--- src/rtl/traffic_phase_timer.sv ---
// Phase sequencer for one traffic-light approach: divides the system clock to a
// one-second tick, steps RED -> GREEN -> YELLOW -> RED and drives lamps and countdown.
module traffic_phase_timer #(
  parameter int TICKS_PER_SEC = 1000,
  parameter int RED_TIME      = 30,
  parameter int GREEN_TIME    = 25,
  parameter int YELLOW_TIME   = 5
) (
  input  logic       clock1KHz,
  input  logic       rst,
  input  logic       hold,
  input  logic       night,
  output logic       R,
  output logic [7:0] NUM,
  output logic       lamp_red,
  output logic       lamp_yellow,
  output logic       lamp_green,
  output logic       sec_tick,
  output logic [1:0] phase
);
  localparam int PW = (TICKS_PER_SEC > 1) ? $clog2(TICKS_PER_SEC) : 1;

  typedef enum logic [1:0] {RED = 2'd0, GREEN = 2'd1, YELLOW = 2'd2, NIGHT = 2'd3} phase_t;

  phase_t          state, state_n;
  logic [7:0]      num_n;
  logic [PW-1:0]   presc, presc_n;
  logic            tick_n;
  logic            flash, flash_n;
  logic            at_end;

  assign at_end = (presc == PW'(TICKS_PER_SEC - 1));
  assign phase  = state;

  // Priority: rst (in the register) > night > hold > tick.
  always_comb begin
    state_n = state;
    num_n   = NUM;
    presc_n = presc;
    tick_n  = 1'b0;
    flash_n = flash;
    if (state == NIGHT) begin
      if (!night) begin
        state_n = RED;
        num_n   = 8'(RED_TIME);
        presc_n = '0;
        flash_n = 1'b0;
      end else begin
        presc_n = at_end ? '0 : presc + PW'(1);
        if (at_end) begin
          tick_n  = 1'b1;
          flash_n = ~flash;
        end
      end
    end else if (night) begin
      state_n = NIGHT;
      num_n   = 8'd0;
      presc_n = '0;
      flash_n = 1'b1;
    end else if (!hold) begin
      presc_n = at_end ? '0 : presc + PW'(1);
      if (at_end) begin
        tick_n = 1'b1;
        if (NUM > 8'd1) begin
          num_n = NUM - 8'd1;
        end else begin
          case (state)
            RED:     begin state_n = GREEN;  num_n = 8'(GREEN_TIME);  end
            GREEN:   begin state_n = YELLOW; num_n = 8'(YELLOW_TIME); end
            default: begin state_n = RED;    num_n = 8'(RED_TIME);    end
          endcase
        end
      end
    end
  end

  // Lamp and R registers are loaded from the next state so they change on the same edge.
  always_ff @(posedge clock1KHz) begin
    if (rst) begin
      state       <= RED;
      NUM         <= 8'(RED_TIME);
      presc       <= '0;
      sec_tick    <= 1'b0;
      flash       <= 1'b0;
      R           <= 1'b1;
      lamp_red    <= 1'b1;
      lamp_yellow <= 1'b0;
      lamp_green  <= 1'b0;
    end else begin
      state       <= state_n;
      NUM         <= num_n;
      presc       <= presc_n;
      sec_tick    <= tick_n;
      flash       <= flash_n;
      R           <= (state_n == RED);
      lamp_red    <= (state_n == RED);
      lamp_green  <= (state_n == GREEN);
      lamp_yellow <= (state_n == YELLOW) || ((state_n == NIGHT) && flash_n);
    end
  end
endmodule

--- config.mk ---
export PLATFORM = ihp-sg13g2
export DESIGN_NAME = traffic_phase_timer
export DESIGN_NICKNAME = d
export VERILOG_FILES = /design/src/rtl/traffic_phase_timer.sv
export SDC_FILE = /design/constraint.sdc
export NUM_CORES = 1
export LEC_CHECK = 0
export BUFFER_PORTS_ARGS = -buffer_cell sg13g2_buf_2
export CORE_ASPECT_RATIO = 1.1
export CORE_MARGIN = 20
export CORE_UTILIZATION = 30
export CTS_BUF_LIST = sg13g2_buf_4 sg13g2_buf_8
export CTS_CLUSTER_DIAMETER = 100
export DETAILED_ROUTE_END_ITERATION = 16
export GPL_TIMING_DRIVEN = 0
export PLACE_DENSITY_LB_ADDON = 0.2
export SETUP_SLACK_MARGIN = 0.4
export SYNTH_ARGS = -nofsm -noshare
export SYNTH_HDL_FRONTEND = slang
export SYNTH_SLANG_ARGS = --single-unit
--- constraint.sdc ---
create_clock -name clock1KHz -period 1.2 [get_ports clock1KHz]
set_input_delay 0.24 -clock clock1KHz [delete_from_list [all_inputs] [get_ports clock1KHz]]
set_output_delay 0.24 -clock clock1KHz [all_outputs]
set_load 0.05 [all_outputs]
--- ihp-sg13g2_excerpts/config.mk ---
# Some lines of ihp-sg13g2/config.mk
# A value set with ?= is a default, which the design's own settings replace.
export DONT_USE_CELLS += \
sg13g2_lgcp_1 \
sg13g2_sighold \
sg13g2_slgcp_1 \
sg13g2_dfrbp_2
export CORE_MARGIN ?= 17.5
export PLACE_DENSITY ?= 0.65
export MIN_ROUTING_LAYER    ?= Metal2
export MAX_ROUTING_LAYER    ?= Metal5
--- ihp-sg13g2_excerpts/tech.lef ---
# Some lines of ihp-sg13g2/lef/sg13g2_tech.lef
LAYER Metal1
  TYPE ROUTING ;
  DIRECTION HORIZONTAL ;
  PITCH 0.42 ;
  WIDTH 0.16 ;
END Metal1
LAYER Metal2
  TYPE ROUTING ;
  DIRECTION VERTICAL ;
  PITCH 0.48 ;
  WIDTH 0.20 ;
END Metal2
LAYER Metal3
  TYPE ROUTING ;
  DIRECTION HORIZONTAL ;
  PITCH 0.42 ;
  WIDTH 0.20 ;
END Metal3
LAYER Metal4
  TYPE ROUTING ;
  DIRECTION VERTICAL ;
  PITCH 0.48 ;
  WIDTH 0.20 ;
END Metal4
LAYER Metal5
  TYPE ROUTING ;
  DIRECTION HORIZONTAL ;
  PITCH 0.42 ;
  WIDTH 0.20 ;
END Metal5
# Some lines of ihp-sg13g2/lef/sg13g2_stdcell.lef
SITE CoreSite
  CLASS CORE ;
  SIZE 0.48 BY 3.78 ;
END CoreSite
--- ihp-sg13g2_excerpts/setRC.tcl ---
# Some lines of ihp-sg13g2/setRC.tcl
# kohm/um and pF/um, for estimates until the routed wires are extracted.
set_layer_rc -layer Metal2 -resistance 2.53519E-03 -capacitance 1.69121E-04
set_layer_rc -layer Metal3 -resistance 1.54329E-03 -capacitance 1.82832E-04
set_layer_rc -layer Metal4 -resistance 6.31424E-04 -capacitance 1.66454E-04
set_layer_rc -layer Metal5 -resistance 6.84051E-04 -capacitance 8.57431E-05
set_wire_rc -signal -resistance 2.07259E-03 -capacitance 1.73072E-04
set_wire_rc -clock -resistance 2.48603E-03 -capacitance 1.44812E-04
--- ihp-sg13g2_excerpts/cells.lib ---
/* Excerpt of the cell library that the flow read, with its values unchanged. It holds, for a
   selection of cell families, the type with the most total area after synthesis of the first run.
   It also covers part of the worst setup path after synthesis of the first run. Some of that path's
   arcs have their delay table, in full. The other tables are samples, cut to their first index
   points. Everything else is left out. */
/* ihp-sg13g2/lib/sg13g2_stdcell_typ_1p20V_25C.lib */
library (sg13g2_stdcell_typ_1p20V_25C) {
  delay_model : table_lookup;
  capacitive_load_unit (1,pf);
  leakage_power_unit : "1pW";
  time_unit : "1ns";
  voltage_unit : "1V";
  nom_temperature : 25;
  nom_voltage : 1.2;
  operating_conditions (sg13g2_stdcell_typ_1p20V_25C) {
    process : 1;
    temperature : 25;
    voltage : 1.2;
  }
  power_lut_template (POWER_7x7ds1) {
    variable_1 : input_transition_time;
    variable_2 : total_output_net_capacitance;
  }
  lu_table_template (TIMING_DELAY_7x7ds1) {
    variable_1 : input_net_transition;
    variable_2 : total_output_net_capacitance;
  }
  power_lut_template (passive_POWER_7x1ds1) {
    variable_1 : input_transition_time;
  }
  cell (sg13g2_dfrbpq_1) {
    area : 48.9888;
    cell_leakage_power : 510.516;
    pin (Q) {
      direction : "output";
      function : "IQ";
      timing () {
        related_pin : "CLK";
        timing_sense : non_unate;
        timing_type : rising_edge;
        cell_fall (TIMING_DELAY_7x7ds1) {
          index_1 ("0.0186, 0.0966, 0.174, 0.3294, 0.6408, 1.263, 2.5074");
          index_2 ("0.001, 0.0234, 0.039, 0.0648, 0.108, 0.18, 0.3");
          values ( \
            "0.154285, 0.209118, 0.243731, 0.300859, 0.396453, 0.555453, 0.820278", \
            "0.191894, 0.246853, 0.281603, 0.338701, 0.434144, 0.593605, 0.857955", \
            "0.217177, 0.272107, 0.306819, 0.363899, 0.459339, 0.618299, 0.883161", \
            "0.253708, 0.308658, 0.343414, 0.400468, 0.495945, 0.654813, 0.919667", \
            "0.304544, 0.359502, 0.394272, 0.451322, 0.546755, 0.705678, 0.97054", \
            "0.373717, 0.428682, 0.463415, 0.520528, 0.615938, 0.774976, 1.03977", \
            "0.460282, 0.51517, 0.549932, 0.607023, 0.702482, 0.861511, 1.12629" \
          );
        }
      }
    }
    pin (CLK) {
      direction : "input";
      capacitance : 0.00276968;
      internal_power () {
        rise_power (passive_POWER_7x1ds1) {
          index_1 ("0.0186, 0.0966");
          values ( \
            "0.0110468, 0.0106605" \
          );
        }
      }
    }
    pin (D) {
      direction : "input";
      capacitance : 0.00141962;
    }
    pin (RESET_B) {
      direction : "input";
      capacitance : 0.00508666;
    }
    ff (IQ,IQN) {
      clear : "RESET_B'";
      clocked_on : "CLK";
      next_state : "D";
    }
  }
  cell (sg13g2_nand3_1) {
    area : 9.072;
    pin (Y) {
      direction : "output";
      function : "!(A*B*C)";
      timing () {
        related_pin : "C";
        timing_sense : negative_unate;
        timing_type : combinational;
        cell_fall (TIMING_DELAY_7x7ds1) {
          index_1 ("0.0186, 0.0966, 0.174, 0.3294, 0.6408, 1.263, 2.5074");
          index_2 ("0.001, 0.0234, 0.039, 0.0648, 0.108, 0.18, 0.3");
          values ( \
            "0.0571511, 0.192513, 0.285443, 0.439264, 0.696317, 1.12471, 1.839", \
            "0.0828929, 0.223763, 0.317191, 0.471129, 0.728545, 1.15743, 1.87152", \
            "0.099889, 0.250183, 0.344842, 0.499122, 0.756678, 1.18554, 1.8998", \
            "0.123249, 0.295429, 0.395541, 0.55316, 0.811579, 1.24064, 1.95658", \
            "0.153729, 0.37037, 0.482429, 0.65214, 0.919915, 1.35218, 2.06685", \
            "0.191117, 0.4857, 0.621321, 0.817591, 1.11162, 1.56554, 2.29138", \
            "0.248953, 0.650458, 0.832689, 1.07665, 1.42319, 1.93123, 2.70611" \
          );
        }
      }
    }
    pin (A) {
      direction : "input";
      capacitance : 0.00287977;
    }
    pin (B) {
      direction : "input";
      capacitance : 0.00300949;
    }
    pin (C) {
      direction : "input";
      capacitance : 0.00297917;
    }
  }
  cell (sg13g2_nor2_1) {
    area : 7.2576;
    cell_leakage_power : 82.9235;
    pin (Y) {
      direction : "output";
      function : "!(A+B)";
    }
    pin (A) {
      direction : "input";
      capacitance : 0.00304068;
    }
    pin (B) {
      direction : "input";
      capacitance : 0.00291906;
    }
  }
  cell (sg13g2_o21ai_1) {
    area : 9.072;
    cell_leakage_power : 126.64;
    pin (Y) {
      direction : "output";
      function : "!((A1+A2)*B1)";
      internal_power () {
        related_pin : "B1";
        rise_power (POWER_7x7ds1) {
          index_1 ("0.0186, 0.0966, 0.174");
          index_2 ("0.001, 0.0234");
          values ( \
            "0.00172614, 0.00224959", \
            "0.00156982, 0.00200902", \
            "0.00172095, 0.00186158" \
          );
        }
      }
    }
    pin (A1) {
      direction : "input";
      capacitance : 0.00337155;
    }
    pin (A2) {
      direction : "input";
      capacitance : 0.0033406;
    }
    pin (B1) {
      direction : "input";
      capacitance : 0.00320963;
    }
  }
}
-- Word level (Yosys, flattened, before mapping)
Cells that the tools add are included.
W data, S select, Z words.
- register bits after elaboration: 25
- bits of input ports: 4
- output and inout bits: 15
- word-level logic and storage cells: 54
- add/sub/neg operators: 2
- $lt $le $gt $ge: 1
- eq/ne operators: 8
- muxes and demuxes: 28
- bitwise operators: 1
- reductions and logical operators: 6
- operators with widths (operator ; number):
    $mux W10 ; 5
    $mux W8 ; 6
    $mux W2 ; 6
    $add A10 B1 Y10 const B ; 1
    $eq A10 B10 Y1 const B ; 1
    $pmux W5 S2 ; 1
    $mux W1 ; 9
    $gt A8 B1 Y1 const B ; 1
    $sub A8 B1 Y8 const B ; 1
    $eq A2 B2 Y1 const B ; 3
    $eq A2 B1 Y1 const B ; 2
    $logic_not A2 Y1 ; 2
    $pmux W2 S2 ; 1
    $ne A3 B1 Y1 const B ; 1
    $reduce_and A3 Y1 ; 1
    $reduce_bool A3 Y1 ; 1
    $ne A2 B2 Y1 const B ; 1
    $logic_and A1 B1 Y1 ; 1
    $logic_or A1 B1 Y1 ; 1
    $not A1 Y1 ; 1

-- Logic depth before layout (Yosys ltp)
Gate-level depths: netlist of the first run.
- word-level depth: 10
- depth in mapped cells: 7
- mapped depth without buffers: 5

-- Worst setup path after synthesis of the first run
No wires, ideal clock.
- kind: reg2reg
- start point: register NUM[1]
- end point: register state[0], in the netlist phase[0]
- setup time: 121 ps
- data arrival time: 1168 ps
- data required time: 1079 ps
- slack: -90 ps
- cell stages (with the launch flop): 6
- path buffers: 0
- period minus slack after synthesis: 1290 ps
- path through: dfrbpq_1 or4_1 nor2_2 nand3_1 and4_1 or3_1
- word-level cells in the longest chain between the ends: 6
- RTL lines (item ; line ; RTL):
    from (decl) ; 14 ; output logic [7:0] NUM,
    from (signal assigned) ; 81 ; NUM <= 8'(RED_TIME);
    from (signal assigned) ; 91 ; NUM <= num_n;
    $gt A8 B1 Y1 ; 64 ; if (NUM > 8'd1) begin
    $mux W2 ; 64 ;
    $mux W2 ; 62 ; if (at_end) begin
    $mux W2 ; 60 ; end else if (!hold) begin
    $mux W2 ; 55 ; end else if (night) begin
    $mux W2 ; 42 ; if (state == NIGHT) begin
    to (signal assigned) ; 90 ; state <= state_n;
    to (decl) ; 25 ; phase_t state, state_n;
Every way passes these cells.
A chain may end at the register's enable or synchronous reset.

-- Worst setup path in the final report of the first run
- start point: register presc[1]
- end point: register NUM[0]
- word-level cells in the longest chain between the ends: 3
- RTL lines (item ; line ; RTL):
    from (decl) ; 27 ; logic [PW-1:0] presc, presc_n;
    from (signal assigned) ; 92 ; presc <= presc_n;
    $eq A10 B10 Y1 ; 32 ; assign at_end = (presc == PW'(TICKS_PER_SEC - 1));
    $reduce_bool A3 Y1 (no line) ; -- ;
    $reduce_and A3 Y1 (no line) ; -- ;
Every way passes these cells.

-- The excerpt's cells in the synthesized netlist of the first run
- cells by type (library cell ; number ; total area (um^2)):
    dfrbpq_1 ; 25 ; 1224.7
    o21ai_1 ; 15 ; 136.1
    nor2_1 ; 18 ; 130.6
    nand3_1 ; 12 ; 108.9
    types not in the excerpt (29) ; 111 ; 1202.9
    total ; 181 ; 2803.2

-- Slew, load and delay along the worst setup path after synthesis of the first run
No wires, ideal clock.
- kind: reg2reg
- clock arrival at the launching flip-flop: 0.0000 ns
- arcs (library cell ; arc ; edge in and out ; input transition (ns) ; output load (pF) ; cell delay (ns) ; output arrival (ns)):
    dfrbpq_1 ; CLK to Q ; rise to fall ; 0.0000 ; 0.0692 ; 0.3017 ; 0.3017
    or4_1 ; B to X ; fall to fall ; 0.2153 ; 0.0175 ; 0.3009 ; 0.6026
    nor2_2 ; A to Y ; fall to rise ; 0.0897 ; 0.0091 ; 0.0874 ; 0.6900
    nand3_1 ; C to Y ; rise to fall ; 0.0627 ; 0.0203 ; 0.1912 ; 0.8812
    and4_1 ; D to X ; fall to fall ; 0.1993 ; 0.0025 ; 0.1546 ; 1.0358
    or3_1 ; B to X ; fall to fall ; 0.0273 ; 0.0014 ; 0.1327 ; 1.1684
- data arrival time: 1.1684 ns
- data required time: 1.0788 ns
- slack: -0.0897 ns

==> results of run 1 <==
[logic make-up (layout without fill, tap and decap cells)]
group / count (synthesis) / in the layout / share of synthesized area
mux: 5 / 5 / 0.0324
simple gates: 90 / 90 / 0.300
compound gates: 35 / 35 / 0.121
flops: 25 / 25 / 0.437
buf+inv: 16 / 88 / 0.0602
xor+xnor: 9 / 9 / 0.0466
other cells: 1 / 25 / 0.00259
[critical path, stage by stage, from the launching register on]
cell and delay (ns):
dfrbpq_2 0.21, nand3_1 0.14, or4_1 0.23, buf_8 0.09, o21ai_1 0.10, nand4_1 0.14
a21oi_1 0.11
[placed cells by master, fill, tap and decap left out, drive strengths merged, types with 7 or more instances in the layout]
| cell | instances |
|---|---|
| nand2 | 12 |
| nor3 | 10 |
| o21ai | 15 |
| tiehi | 25 |
| buf | 81 |
| nand2b | 7 |
| dfrbpq | 25 |
| nand3 | 12 |
| a21oi | 14 |
| nor2 | 19 |
| inv | 7 |
[power by group through the flow]
stage / logic (mW) / registers (mW) / clock network [mW]
CTS: 0.299 / 1.18 / 0.370
global route: 0.356 / 1.18 / 0.403
global placement: 0.239 / 1.19 / 0
detailed placement: 0.248 / 1.19 / 0
finish: 0.331 / 1.18 / 0.353
floorplan: 0.136 / 1.23 / 0
[stage by stage]
stage | setup slack (ns) | instances | power (mW) | TNS [ns] | util
5_1_grt | -0.0388 | 277 | 1.94 | -0.190 | 0.451
3_3_place_gp | -0.124 | 221 | 1.43 | -1.22 | 0.352
4_1_cts | 0.0251 | 260 | 1.85 | 0 | 0.417
2_1_floorplan | 0.0357 | 205 | 1.37 | 0 | -
3_5_place_dp | -0.363 | 229 | 1.44 | -5.18 | 0.358
6_report | 0.0400 | 277 | 1.87 | 0 | 0.451
[what timing repair did]
item / 4_1_cts / 5_1_grt
hold endpoints to repair: 0 / 0
setup endpoints to repair: 34 / 36
setup buffers: 23 / 17
hold buffers: 0 / 0
pin swaps: 17 / 21
gates resized for setup: 51 / 31
[synthesized netlist by cell type (all sizes together) (2+ instances only)]
cell type,count,area share
o21ai,15,0.049
nor3,10,0.035
inv,4,0.0078
nand2,12,0.031
mux2,5,0.032
nor2b,4,0.013
nor4,2,0.0078
nand4,4,0.016
or4,4,0.021
a221oi,2,0.010
nand2b,7,0.023
a21oi,14,0.045
nor2,19,0.050
a21o,2,0.0091
nand3b,2,0.0091
and4,2,0.010
or3,3,0.014
and2,4,0.013
a22oi,2,0.0077
and3,2,0.0091
buf,12,0.052
or2,3,0.0097
nand3,12,0.039
xor2,5,0.026
xnor2,4,0.021
dfrbpq,25,0.44
[final cells by class]
| cell class | count | area share |
|---|---|---|
| Timing Repair Buffer | 64 | 0.193 |
| Sequential cell | 25 | 0.310 |
| Inverter | 4 | 0.00536 |
| Clock buffer | 5 | 0.0179 |
| Tie cell | 25 | 0.0447 |
| Clock inverter | 3 | 0.00402 |
| Buffer | 12 | 0.0505 |
| Multi-Input combinational cell | 139 | 0.374 |
[sequential cells by signal (all words and copies together), names as in the netlist]
register	cells
lamp_green	1
flash	1
lamp_yellow	1
sec_tick	1
phase	2
presc	10
NUM	8
lamp_red	1
[metal layers]
layer / GRT usage / vias up / wire length, um
Metal1: - / 822 / -
Metal3: 0.0639 / 50 / 2240
Metal4: 0 / 5 / 203
Metal5: 0 / - / 15
Metal2: 0.122 / 663 / 3480
[worst min path at each step]
stage	start	to
after floorplan	presc[1]$_SDFFE_PP0P_	presc[1]$_SDFFE_PP0P_
after detailed placement	NUM[7]$_SDFFE_PP0P_	NUM[7]$_SDFFE_PP0P_
after global placement	NUM[7]$_SDFFE_PP0P_	NUM[7]$_SDFFE_PP0P_
after global routing	NUM[7]$_SDFFE_PP0P_	NUM[7]$_SDFFE_PP0P_
after CTS	NUM[7]$_SDFFE_PP0P_	NUM[7]$_SDFFE_PP0P_
final	NUM[7]$_SDFFE_PP0P_	NUM[7]$_SDFFE_PP0P_
==> flow_metrics.tcl, run 1 <==
set metrics [dict create \
    status "finished, final reports clean" \
    crit-reg2reg-launch "presc[1]$_SDFFE_PP0P_" \
    postPlaceCellArea_mm2 0.00323 \
    rsz0062_at_grt "yes" \
    start_util 0.311 \
    cp-endpoint "NUM[0]$_SDFFE_PP0P_" \
    syn_to_final_growth_pct 44.9 \
    cts_root_buf "buf_4" \
    antenna_found_initial 0 \
    portBuffers 16 \
    netlist_instances 181 \
    syn_area_mm2 0.00280 \
    p_per_area_mw_per_mm2 460 \
    comb_power_share 0.177 \
    drt_iter0_markers 86 \
    crit_fanout 5 \
    hold_depth 2 \
    setup-violations-final 0 \
    leakage_nw 332 \
    ir_drop_uv 3790 \
    synth_warnings 1 \
    die_height_um 141 \
    clkSlewWorstSetupHoldPaths_ns 0.05 \
    overflow 0 \
    r2r_cells 6 \
    seqPwrFrac 0.634 \
    antennaDiodeCount 0 \
    cp_data_required_time_ns 1.26 \
    fill_cells 561 \
    worstSetupPathType "reg2reg" \
    critical_path_arrival_ns 1.22 \
    finalCritPeriodShare 0.967 \
    fp.dieArea_mm2 0.0187 \
    layout-drive-gt1-share 0.339 \
    cts_max_level 2 \
    regArea_mm2 0.00126 \
    worstSetupEndpointType "flip-flop" \
    crit_path_start "presc[1]$_SDFFE_PP0P_" \
    tap_cells 0 \
    place_hpwl_mm 4.12 \
    p_int_mw 1.48 \
    r2r_setup_slack_ns 0.04 \
    dr.pass1.iters 6 \
    slew_violations 0 \
    rows 26 \
    cts_max_path_buffers 2 \
    cts_buffers 5 \
    setup.worst_path.start_class "flip-flop" \
    drv_fanout 0 \
    tightest_slew_ns 0.195 \
    relSlewSlack 0.922 \
    yosysUniqueCellTypes 33 \
    die_x_um 132 \
    ys_ff_latch 25 \
    core-area_mm2 0.00901 \
    period_minus_slack_ns 1.16 \
    p_sw_mw 0.387 \
    finalNetCount 280 \
    avgSynthCellArea_um2 15.5 \
    routed_wl_mm 5.93 \
    hold_path_class "reg2reg" \
    grt_max_degree 9 \
    drv_cap 0 \
    final_antenna_net_count 0 \
    clk_latency_ns 0.20 \
    via_per_inst 5.56 \
    stdcell_area_mm2 0.00406 \
    clock-sinks 25 \
    num_vias 1540 \
    max_freq_mhz 862 \
    wl_per_cell_um 21.4 \
    first_global_vias 1539 \
    clkPwrFrac 0.189 \
    drc 0 \
    cts_tree "built" \
    multiInputGateArea_mm2 0.00152 \
    pin_count 19 \
    grt_use_total 0.0444 \
    finClkSkew_ns 0.00462 \
    hold_viol 0 \
    synth.yosys.seq_area_share 0.437 \
    p_sw_frac 0.207 \
    gp_congestion 0.458 \
    fin_hold_ws_ns 0.289 \
    ys.flop_type "dfrbpq_1" \
    r2r_end "NUM[0]$_SDFFE_PP0P_" \
    grt_first_pass_wirelength_mm 9.32 \
]
No activity file was read; power rests on OpenSTA's default activity.
==> run 2, diff against run 1 <==
- CELL_PAD_IN_SITES_DETAIL_PLACEMENT: not set -> 0
- CELL_PAD_IN_SITES_GLOBAL_PLACEMENT: not set -> 1
==> run 2 against run 1 <==
Against the previous run:
- the flow now finishes with violations (setup timing)
- sequential share of layout area shrank 0.79 points
- first-iteration DRC count shrank 4.7%
- worst hold slack is essentially flat
- final cell count grew 3.6%
- clock power is essentially flat
- highest routed layer unchanged
==> flow_metrics.tcl, run 2 (synthesis results as in run 1) <==
set metrics [dict create \
    status "complete, but fails checks" \
    violations "setup timing" \
    place_hpwl_mm 4.24 \
    relSlewSlack 0.904 \
    layout-drive-gt1-share 0.321 \
    drv_cap 0 \
    min_to "NUM[7]$_SDFFE_PP0P_" \
    fp.dieArea_mm2 0.0187 \
    via_per_inst 5.55 \
    leakage_nw 331 \
    rows 26 \
    tap_cells 0 \
    drt_iter0_markers 82 \
    antenna_found_initial 0 \
    rsz0062_at_grt "yes" \
    cts_max_level 2 \
    slew_violations 0 \
    syn_to_final_growth_pct 48.2 \
    antennaDiodeCount 0 \
    overflow 0 \
    hold_path_class "reg2reg" \
    finalNetCount 290 \
    grt_max_degree 9 \
    crit_fanout 5 \
    cts_buffers 5 \
    fin_hold_ws_ns 0.289 \
    finClkSkew_ns 0.00213 \
    ir_drop_uv 3480 \
    r2r_end "NUM[2]$_SDFFE_PP1P_" \
    largest_register "presc" \
    portBuffers 16 \
    final_antenna_net_count 0 \
    crit-reg2reg-launch "presc[0]$_SDFFE_PP0P_" \
    start_util 0.311 \
    hold_depth 2 \
    r2r_setup_slack_ns -0.01 \
    finalCritPeriodShare 1.01 \
    die_x_um 132 \
    grt_first_pass_wirelength_mm 9.42 \
    num_vias 1593 \
    setup-violations-final 1 \
    wl_per_cell_um 21.6 \
    largest_register_ffs 10 \
    pre_cts_slack_ns -0.388 \
    gp_congestion 0.466 \
    clk_latency_ns 0.20 \
    drc 0 \
    die_height_um 141 \
    final_cell_mix "41 x buf_1, 25 x tiehi, 20 x buf_8" \
    fin_util 0.461 \
    period_minus_slack_ns 1.21 \
    routed_wl_mm 6.21 \
    setup.worst_path.start_class "flip-flop" \
    drv_fanout 0 \
    grt_use_total 0.0454 \
    p_per_area_mw_per_mm2 458 \
    cts_max_path_buffers 2 \
    min_from "NUM[7]$_SDFFE_PP0P_" \
    hold_viol 0 \
    pin_count 19 \
    cts_root_buf "buf_4" \
    tightest_slew_ns 0.241 \
    core-area_mm2 0.00901 \
    first_global_vias 1505 \
    cts_tree "built" \
    setup_slack_ns -0.0108 \
    clock-sinks 25 \
    cp_data_required_time_ns 1.28 \
    max_freq_mhz 826 \
    critical_path_arrival_ns 1.29 \
    worstSetupEndpointType "flip-flop" \
    clkSlewWorstSetupHoldPaths_ns 0.05 \
    final_common_cell "buf_1" \
    worstSetupPathType "reg2reg" \
    r2r_cells 9 \
    dr.pass1.iters 4 \
]
==> run 2: how the worst max path moves through the flow <==
| stage | from | end | slack [ns] | cells past startpoint |
|---|---|---|---|---|
| floorplan | NUM[4]$_SDFFE_PP1P_ | phase[0]$_SDFF_PP0_ | 0.04 | 5 |
| global placement | presc[7]$_SDFFE_PP0P_ | lamp_yellow$_SDFF_PP0_ | -0.18 | 5 |
| detailed placement | night | presc[3]$_SDFFE_PP0P_ | -0.39 | 8 |
| CTS | presc[5]$_SDFFE_PP0P_ | NUM[0]$_SDFFE_PP0P_ | -0.01 | 6 |
| global route | presc[0]$_SDFFE_PP0P_ | NUM[2]$_SDFFE_PP1P_ | -0.1 | 9 |
| finish | presc[0]$_SDFFE_PP0P_ | NUM[2]$_SDFFE_PP1P_ | -0.01 | 9 |
==> run 2: cell type report <==
type	count	area [um^2]
Fill cell	549	4860
Multi-Input combinational cell	139	1510
Sequential cell	25	1260
Timing Repair Buffer	74	882
Buffer	12	214
Tie cell	25	181
Clock buffer	5	72.6
Inverter	4	21.8
Clock inverter	3	16.3
==> run 2: timing repair <==
item                       4_1_cts  5_1_grt
setup endpoints to repair       34       35
pin swaps                       20       21
setup buffers                   30       20
hold buffers                     0        0
gates resized for setup         62       19
==> run 2: per-layer routing <==
| metal | global-route usage | vias up | routed length (um) |
|---|---|---|---|
| Metal5 | 0 | - | 5 |
| Metal4 | 0 | 3 | 123 |
| Metal1 | - | 842 | - |
| Metal2 | 0.125 | 713 | 3660 |
| Metal3 | 0.0652 | 35 | 2420 |
==> run 2: worst max-delay path: stages (launching register included) <==
cell      delay [ns]
dfrbpq_2        0.21
nand3_1         0.10
buf_2           0.10
nor3_2          0.15
buf_1           0.11
buf_2           0.08
a21oi_2         0.10
buf_1           0.10
nor3_2          0.07
a22oi_1         0.08
==> run 2: stage by stage <==
| stage | total power [mW] | setup TNS (ns) | std cells | cell area, um^2 |
|---|---|---|---|---|
| after floorplan | 1.37 | 0 | 205 | 3030 |
| after global placement | 1.43 | -1.73 | 221 | 3170 |
| after detailed placement | 1.44 | -5.40 | 229 | 3230 |
| after CTS | 1.88 | -0.00962 | 267 | 3880 |
| after global routing | 1.98 | -1.13 | 287 | 4150 |
| final | 1.90 | -0.0108 | 287 | 4150 |
==> run 2: where the power goes <==
group          switching [mW]  internal [mW]
logic                   0.181          0.182
clock network           0.194          0.162
registers              0.0252           1.16
